$ cat src/rtl/sa_feeder.sv
// Systolic-array feeder: buffers one weight tile, shifts it down the array,
// then streams skewed activation vectors into column 0 and drains the pipe.
module sa_feeder #(
    parameter int unsigned N         = 4,
    parameter int unsigned bit_width = 32
) (
    input  logic                     clk,
    input  logic                     rst_n,
    input  logic                     start,
    input  logic [N*bit_width-1:0]   wt_in,
    input  logic                     wt_valid,
    output logic                     wt_ready,
    input  logic [N*bit_width-1:0]   act_in,
    input  logic                     act_valid,
    output logic                     act_ready,
    input  logic                     act_last,
    output logic                     control,
    output logic [N*bit_width-1:0]   wt_path_out,
    output logic [N*bit_width-1:0]   data_out,
    output logic                     busy,
    output logic                     done
);

    localparam int unsigned DW = N * bit_width;
    localparam int unsigned CW = $clog2(2 * N);
    localparam int unsigned IW = $clog2(N);

    typedef enum logic [2:0] {
        IDLE,
        LOAD_WT,
        SHIFT_WT,
        STREAM,
        DRAIN
    } state_t;

    state_t          state;
    logic [CW-1:0]   cnt;
    logic [DW-1:0]   wt_buf [N];
    logic            wt_fire;
    logic            act_fire;
    logic [DW-1:0]   inj;
    logic [IW-1:0]   rd_idx;

    // Handshake qualification, skew injection value and shift read index
    always_comb begin
        wt_fire  = (state == LOAD_WT) && wt_valid && wt_ready;
        act_fire = (state == STREAM) && act_valid && act_ready;
        inj      = act_fire ? act_in : '0;
        // Shift cycle s (s>=0) registers entry N-2-s for the following cycle
        rd_idx   = IW'(CW'(N - 2) - cnt);
    end

    // Tile sequencing FSM with registered outputs and weight buffer
    always_ff @(posedge clk) begin
        if (!rst_n) begin
            state       <= IDLE;
            cnt         <= '0;
            wt_ready    <= 1'b0;
            act_ready   <= 1'b0;
            control     <= 1'b0;
            busy        <= 1'b0;
            done        <= 1'b0;
            wt_path_out <= '0;
            for (int k = 0; k < int'(N); k++) begin
                wt_buf[k] <= '0;
            end
        end else begin
            done <= 1'b0;
            case (state)
                IDLE: begin
                    if (start) begin
                        state    <= LOAD_WT;
                        wt_ready <= 1'b1;
                        busy     <= 1'b1;
                        cnt      <= '0;
                    end
                end
                LOAD_WT: begin
                    if (wt_fire) begin
                        wt_buf[IW'(cnt)] <= wt_in;
                        if (cnt == CW'(N - 1)) begin
                            // Last row goes out first, straight from the input
                            state       <= SHIFT_WT;
                            wt_ready    <= 1'b0;
                            control     <= 1'b1;
                            wt_path_out <= wt_in;
                            cnt         <= '0;
                        end else begin
                            cnt <= cnt + CW'(1);
                        end
                    end
                end
                SHIFT_WT: begin
                    if (cnt == CW'(N - 1)) begin
                        state       <= STREAM;
                        control     <= 1'b0;
                        wt_path_out <= '0;
                        act_ready   <= 1'b1;
                        cnt         <= '0;
                    end else begin
                        wt_path_out <= wt_buf[rd_idx];
                        cnt         <= cnt + CW'(1);
                    end
                end
                STREAM: begin
                    if (act_fire && act_last) begin
                        state     <= DRAIN;
                        act_ready <= 1'b0;
                        cnt       <= '0;
                    end
                end
                DRAIN: begin
                    if (cnt == CW'(2 * N - 2)) begin
                        state <= IDLE;
                        busy  <= 1'b0;
                        done  <= 1'b1;
                        cnt   <= '0;
                    end else begin
                        cnt <= cnt + CW'(1);
                    end
                end
                default: begin
                    state <= IDLE;
                end
            endcase
        end
    end

    // Per-lane skew chains: lane i is delayed by i+1 registers
    for (genvar i = 0; i < int'(N); i++) begin : g_lane
        logic [bit_width-1:0] pipe [i+1];

        // Shift injected lane value down this lane's delay chain
        always_ff @(posedge clk) begin
            if (!rst_n) begin
                for (int d = 0; d <= i; d++) begin
                    pipe[d] <= '0;
                end
            end else begin
                pipe[0] <= inj[i*bit_width +: bit_width];
                for (int d = 1; d <= i; d++) begin
                    pipe[d] <= pipe[d-1];
                end
            end
        end

        assign data_out[i*bit_width +: bit_width] = pipe[i];
    end

endmodule

$ cat config.mk
export PLATFORM = ihp-sg13g2
export DESIGN_NAME = sa_feeder
export DESIGN_NICKNAME = d
export VERILOG_FILES = /design/src/rtl/sa_feeder.sv
export SDC_FILE = /design/constraint.sdc
export NUM_CORES = 1
export LEC_CHECK = 0
export BUFFER_PORTS_ARGS = -buffer_cell sg13g2_buf_2
export CAP_MARGIN = 20
export CORE_ASPECT_RATIO = 1.25
export CORE_MARGIN = 20
export CORE_UTILIZATION = 60
export DETAILED_ROUTE_END_ITERATION = 7
export GPL_ROUTABILITY_DRIVEN = 0
export MAX_ROUTING_LAYER = Metal4
export PLACE_DENSITY = 0.95
export SETUP_SLACK_MARGIN = 0.1
export SLEW_MARGIN = 20
export SYNTH_ARGS = -nofsm -noshare
export SYNTH_HDL_FRONTEND = slang
export SYNTH_SLANG_ARGS = --single-unit
export TNS_END_PERCENT = 50
$ cat constraint.sdc
create_clock -name clk -period 2.1 [get_ports clk]
set_clock_uncertainty 0.2 [all_clocks]
set_input_delay 0.42 -clock clk [delete_from_list [all_inputs] [get_ports clk]]
set_output_delay 0.42 -clock clk [all_outputs]
set_load 0.005 [all_outputs]
==> results.py, run 1 <==
metrics = {
    "timing": {
        "rsz0062_at_grt": "true",
        "finalMaxSlewViolations": 0,
        "slew-limit-headroom": 0.801,
        "min_period_ns": 2.06,
        "max_freq_mhz": 485,
        "worst_slew_pin_slew_ns": 0.498,
        "setup_viol": 0,
        "hold_viol": 0,
        "period_share": 0.983,
        "worst_slack_ns": 0.0365,
        "drv_fanout": 1,
    },
    "pwr": {
        "p_clk_frac": 0.414,
        "sequentialPowerShare": 0.552,
        "power_w": 0.0456,
        "combPwrFrac": 0.034,
        "power_density_nw_per_um2": 458,
        "p_sw_frac": 0.164,
        "switching_power_w": 0.00748,
        "p_int_w": 0.0381,
        "ir_worst_vdd_mv": 22.2,
        "p_leak_nw": 2710,
    },
    "global_routing": {
        "grt_max_degree": 17,
        "track_usage": 0.265,
        "grt-ovfl-total": 0,
        "antenna_found_initial": 1,
        "grt_pass1_vias": 38000,
        "grt_pass1_wl_mm": 344,
    },
    "floorplan": {
        "die-area_um2": 160000,
        "nWellTaps": 0,
        "pin_count": 523,
        "fp.coreArea_um2": 127000,
        "die_x_um": 361,
        "fp-row-count": 105,
        "die_h_um": 442,
        "initial_core_util": 0.607,
    },
    "cts": {
        "cts_tree": "built",
        "numCtsBuffers": 171,
        "clkTransAtPathRegs_ns": 0.03,
        "clock_latency_ns": 0.41,
        "clockBufferDepth": 4,
        "root_buffer": "buf_16",
        "cts_sinks": 971,
        "h-tree-depth": 5,
    },
    "final_layout": {
        "final_cell_count_no_fill": 5818,
        "drive_above_1_share": 0.146,
        "fin_util": 0.781,
        "syn_to_final_growth_pct": 28.6,
        "fin_nets": 6074,
    },
    "detailed_routing": {
        "first_pass_iters": 5,
        "wirelength_mm": 245,
        "dr_wl_metal4_mm": 45.5,
        "num_vias": 40800,
        "routed-wl-metal3_mm": 83.5,
        "drtIter0Drc": 5255,
        "ant_nets": 0,
        "wire_per_inst_um": 42.1,
        "viasPerCell": 7.01,
        "drc_errors": 0,
        "wl_metal2_mm": 116,
    },
    "job": {
        "drv_cap": 0,
    },
    "yosys": {
        "yosys.cell_types.count": 30,
        "synthCells": 3928,
        "netlist_area_um2": 77400,
        "ys_warn_count": 2,
        "synth-seq-cells": 971,
        "synth.avg_cell_area_um2": 19.7,
        "ys_seq_area_frac": 0.615,
    },
    "place": {
        "dpl.cell_count": 5411,
        "dpl.hpwl_mm": 133,
        "pre_cts_slack_ns": -0.134,
        "io_buffers": 522,
    },
    "setup_path": {
        "cp-endpoint": "wt_buf[1][42]$_SDFFCE_PN0P_",
        "critical_path.endpoint_type": "flip-flop",
        "criticalPathCategory": "reg -> reg",
        "cpPeakStageDelay_ns": 0.27,
        "cp_max_fo": 8,
        "crit_top_cell": "buf_2",
        "crit_slowest_cell": "or3_2",
        "crit_path_start": "state[1]$_SDFFE_PN0P_",
        "worstPathRequired_ns": 2.13,
        "reg2reg_from": "state[1]$_SDFFE_PN0P_",
        "crit_chain": "nand3b_1 > or3_2 > nor3_2 > buf_2 > buf_2 > buf_8 > buf_1 > nand2_1 > o21ai_1",
        "rr_worst_depth": 9,
        "cp-start-kind": "flip-flop",
        "r2r-end": "wt_buf[1][42]$_SDFFCE_PN0P_",
        "reg2reg_slack_ns": 0.04,
        "worst_ep_arrival_time_ns": 2.09,
    },
    "min_path": {
        "hp-class": "reg -> reg",
    },
    "status": {
        "status": "finished, violations left",
        "violations": "fanout limit",
    },
}
==> worst min-delay path by stage <==
| stage | depth (start not counted) | slack, ns | from | to |
|---|---|---|---|---|
| 6_report | 1 | 0.06 | g_lane[2].pipe[0][39]$_SDFF_PN0_ | g_lane[2].pipe[0][71]$_SDFF_PN0_ |
| 5_1_grt | 3 | 0.001 | wt_in[66] | wt_buf[2][66]$_SDFFCE_PN0P_ |
| 4_1_cts | 3 | 0.00008 | wt_in[125] | wt_buf[2][125]$_SDFFCE_PN0P_ |
| 3_5_place_dp | 1 | 0.05 | g_lane[3].pipe[2][7]$_SDFF_PN0_ | g_lane[3].pipe[3][7]$_SDFF_PN0_ |
| 3_3_place_gp | 1 | 0.05 | g_lane[1].pipe[0][13]$_SDFF_PN0_ | g_lane[1].pipe[0][45]$_SDFF_PN0_ |
| 2_1_floorplan | 1 | 0.05 | g_lane[1].pipe[0][0]$_SDFF_PN0_ | g_lane[1].pipe[0][32]$_SDFF_PN0_ |
==> cells in the mapped netlist, drive strengths merged <==
library cell,count,area (um2)
mux4,128,4880
nand2,543,3940
nor2b,2,18.1
a21oi,31,281
and3,1,12.7
and2,448,4060
buf,489,5570
nand2b,25,227
dfrbpq,971,47600
nand3,5,45.4
nor3,133,1240
or3,2,25.4
a221oi,1,14.5
nor2,264,1920
nand3b,4,50.8
a22oi,237,2570
tiehi,1,7.26
inv,244,1330
nor4,2,32.7
xor2,1,14.5
or2,1,9.07
o21ai,395,3580
==> what timing repair did <==
action | 4_1_cts | 5_1_grt
resized for setup | 1 | 18
endpoints found under the setup margin | 23 | 231
hold buffers | 212 | 5
pin swaps | 2 | 3
setup buffers | 6 | 5
hold endpoints to repair | 274 | 5
cloned | 0 | 0
==> through the flow <==
step                area (um2)  hold slack, ns  TNS (ns)
finish                   99500          0.0555         0
global route             99500         0.00103         0
CTS                      99400       0.0000812         0
detailed placement       87800          0.0505     -2.04
global placement         87800          0.0494         0
floorplan                84500          0.0490         0
==> cells by family (layout without fill, tap and decap cells) <==
family	after synthesis	in the layout	synth area share
XOR/XNOR	1	1	0.000188
other	1	972	0.0000938
buffers and inverters	733	1652	0.0892
flip-flops	971	971	0.615
AO/OA/AOI/OAI	664	664	0.0833
multiplexers	128	128	0.0630
AND/OR/NAND/NOR	1430	1430	0.150
==> power by group through the flow <==
| stage | registers (W) | clock network, W | logic, W |
|---|---|---|---|
| floorplan | 0.0254 | 0 | 0.000715 |
| global placement | 0.0254 | 0 | 0.00101 |
| detailed placement | 0.0254 | 0 | 0.00103 |
| CTS | 0.0252 | 0.0183 | 0.00133 |
| global route | 0.0252 | 0.0193 | 0.00162 |
| finish | 0.0252 | 0.0189 | 0.00155 |
==> worst max-delay path, delay by kind of cell, from the launching register on <==
kind	cells	cell delay, ns
AO/OA/AOI/OAI	1	0.10
buffers and inverters	4	0.60
flip-flops	1	0.22
AND/OR/NAND/NOR	4	0.76
==> cells in the final DEF, fill, tap and decap left out, types with 2 or more instances in the layout <==
cell type and n:
tiehi 971, dfrbpq_1 968, buf_2 610, nand2_1 541
and2_1 447, o21ai_1 395, buf_1 358, nor2_1 261
inv_1 242, a22oi_1 237, dlygate4sd3_1 217, buf_16 178
mux4_1 128, nor3_1 128, a21oi_1 31, nand2b_1 25
buf_8 25, buf_4 20, nor3_2 5, nand3_1 5
nand3b_1 4, nor2_2 3, dfrbpq_2 3, inv_2 2
nand2_2 2
==> cell type report <==
class / instances / area (um2)
antenna: 1 / 5.44
clock buffer: 178 / 8070
fill: 3842 / 27900
inverter: 244 / 1330
multi-input combinational: 2223 / 23000
sequential: 971 / 47600
tie: 971 / 7050
timing repair buffer: 1230 / 12600
==> sequential cells by signal (all words and copies together), names as in the netlist, 3 cells and up <==
register     cells
wt_buf         512
cnt              3
wt_path_out    128
state            3
g_lane.pipe    320
==> per-layer routing <==
| layer | vias to the layer above | GRT usage | part of all wire |
|---|---|---|---|
| Metal1 | 16600 | - | - |
| Metal2 | 19500 | 0.509 | 0.47 |
| Metal3 | 4686 | 0.224 | 0.34 |
| Metal4 | 0 | 0.0708 | 0.19 |
| Metal5 | - | - | 0 |
Note: power is estimated with default switching activity, not from simulation.
==> inputs of run 2 (changes only) <==
Settings changed: CORE_MARGIN 20 to not set, GPL_ROUTABILITY_DRIVEN 0 to not set.
==> results.py, run 2 (synthesized netlist as in run 1, its figures left out) <==
metrics = {
    "detailed_routing": {
        "drtIter0Drc": 5276,
        "wirelength_mm": 246,
        "num_vias": 41200,
        "viasPerCell": 7.07,
        "wire_per_inst_um": 42.3,
        "first_pass_iters": 5,
        "ant_nets": 0,
        "drc_errors": 0,
    },
    "pwr": {
        "power_w": 0.0457,
        "p_clk_frac": 0.414,
        "p_int_w": 0.0381,
        "p_leak_nw": 2700,
        "ir_worst_vdd_mv": 17.3,
        "switching_power_w": 0.00755,
        "combPwrFrac": 0.035,
        "sequentialPowerShare": 0.551,
        "p_sw_frac": 0.165,
        "power_density_nw_per_um2": 457,
    },
    "setup_path": {
        "reg2reg_slack_ns": 0.12,
        "crit_path_start": "state[2]$_SDFFE_PN0P_",
        "worstPathRequired_ns": 2.16,
        "cp-endpoint": "wt_buf[2][28]$_SDFFCE_PN0P_",
        "cp_max_fo": 8,
        "worst_ep_arrival_time_ns": 2.03,
        "critical_path.endpoint_type": "flip-flop",
        "cp-start-kind": "flip-flop",
        "reg2reg_from": "state[2]$_SDFFE_PN0P_",
        "criticalPathCategory": "reg -> reg",
        "r2r-end": "wt_buf[2][28]$_SDFFCE_PN0P_",
        "rr_worst_depth": 9,
    },
    "floorplan": {
        "nWellTaps": 0,
        "fp-row-count": 105,
        "initial_core_util": 0.608,
        "die_h_um": 437,
        "pin_count": 523,
        "die-area_um2": 156000,
        "fp.coreArea_um2": 127000,
        "die_x_um": 356,
    },
    "place": {
        "dpl.hpwl_mm": 131,
        "io_buffers": 522,
        "place.gp.congestion": 0.680,
        "pre_cts_slack_ns": -0.0368,
    },
    "timing": {
        "rsz0062_at_grt": "true",
        "drv_fanout": 1,
        "slew-limit-headroom": 0.824,
        "hold_viol": 0,
        "worst_slew_pin_slew_ns": 0.442,
        "finalMaxSlewViolations": 0,
        "min_period_ns": 1.98,
        "worst_slack_ns": 0.125,
        "period_share": 0.941,
        "max_freq_mhz": 506,
        "setup_viol": 0,
    },
    "global_routing": {
        "track_usage": 0.275,
        "global_route.peak_usage_layer": "Metal2",
        "grtUsagemetal3": 0.243,
        "grt_max_degree": 17,
        "grt_pass1_wl_mm": 347,
        "grt-ovfl-total": 0,
        "grt_pass1_vias": 38200,
        "grt.metal2_usage": 0.531,
        "grt_use_metal4": 0.0586,
        "antenna_found_initial": 0,
    },
    "cts": {
        "cts_sinks": 971,
        "root_buffer": "buf_16",
        "h-tree-depth": 5,
        "clockBufferDepth": 4,
        "numCtsBuffers": 171,
        "clock_latency_ns": 0.40,
        "clkTransAtPathRegs_ns": 0.03,
        "cts_tree": "built",
    },
    "final_layout": {
        "fillCellCount": 3752,
        "fin_nets": 6078,
        "drive_above_1_share": 0.145,
        "mostFrequentLayoutCells": "dfrbpq_1, tiehi, buf_2",
        "largestRegisters": "wt_buf: 512 flops, g_lane.pipe: 320 flops, wt_path_out: 128 flops",
        "largest_reg_flops": 512,
        "syn_to_final_growth_pct": 29.0,
        "diodes": 0,
        "top_register": "wt_buf",
    },
    "min_path": {
        "hold_start": "g_lane[2].pipe[0][26]$_SDFF_PN0_",
        "hp-class": "reg -> reg",
    },
    "status": {
        "status": "finished, violations left",
        "violations": "fanout limit",
    },
    "job": {
        "drv_cap": 0,
    },
}
-- run 2: final cells by class --
type                    instances  area (um2)  share of cell area
clock buffers                 178        8070              0.0808
repair buffers               1234       12900               0.129
multi-input cells            2223       23000               0.230
flip-flops and latches        971       47600               0.476
inverters                     244        1330              0.0133
tie cells                     971        7050              0.0705
-- run 2: worst min path at each step --
stage                                                  end  slack, ns  cells after the start
after detailed placement  g_lane[2].pipe[0][79]$_SDFF_PN0_       0.05                      1
after CTS                      wt_buf[2][70]$_SDFFCE_PN0P_    0.00004                      3
after global placement    g_lane[2].pipe[0][58]$_SDFF_PN0_       0.05                      1
final                     g_lane[2].pipe[0][58]$_SDFF_PN0_       0.06                      1
after floorplan           g_lane[1].pipe[0][32]$_SDFF_PN0_       0.05                      1
after global routing           wt_buf[1][53]$_SDFFCE_PN0P_      0.005                      3
-- run 2: per-layer routing --
layer   routed length, um  vias to the layer above  share of wire
Metal5                  0                        -              0
Metal4              43800                        0           0.18
Metal3              86700                     4709           0.35
Metal2             116000                    19900           0.47
Metal1                  -                    16600              -
-- run 2: power by group through the flow --
stage | clock (W) | combinational [W] | sequential, W
2_1_floorplan | 0 | 0.000715 | 0.0254
3_3_place_gp | 0 | 0.00101 | 0.0254
3_5_place_dp | 0 | 0.00104 | 0.0254
4_1_cts | 0.0183 | 0.00138 | 0.0252
5_1_grt | 0.0193 | 0.00167 | 0.0252
6_report | 0.0189 | 0.00160 | 0.0252
-- run 2: what timing repair did --
action                                  in CTS  in global routing
resized for setup                            2                 17
hold buffers                               242                  0
pin swaps                                    1                  1
hold endpoints to repair                   411                  0
endpoints found under the setup margin      24                 63
setup buffers                                1                  0
-- run 2: critical path, stage by stage, from the launching register on --
cell	delay [ns]
dfrbpq_1	0.20
nand2b_1	0.22
or3_1	0.27
nor3_2	0.15
buf_8	0.15
buf_8	0.08
buf_1	0.19
buf_1	0.23
nand2_1	0.09
o21ai_1	0.05
-- run 2: metrics by stage --
| step | utilization | hold slack (ns) | cells | TNS (ns) | cell area, um2 |
|---|---|---|---|---|---|
| after floorplan | - | 0.0490 | 4898 | 0 | 84500 |
| after global placement | 0.690 | 0.0495 | 5397 | 0 | 87800 |
| after detailed placement | 0.690 | 0.0508 | 5400 | -0.142 | 87800 |
| after CTS | 0.785 | 0.0000445 | 5821 | 0 | 99900 |
| after global routing | 0.785 | 0.00470 | 5821 | 0 | 99900 |
| final | 0.785 | 0.0606 | 5821 | 0 | 99900 |
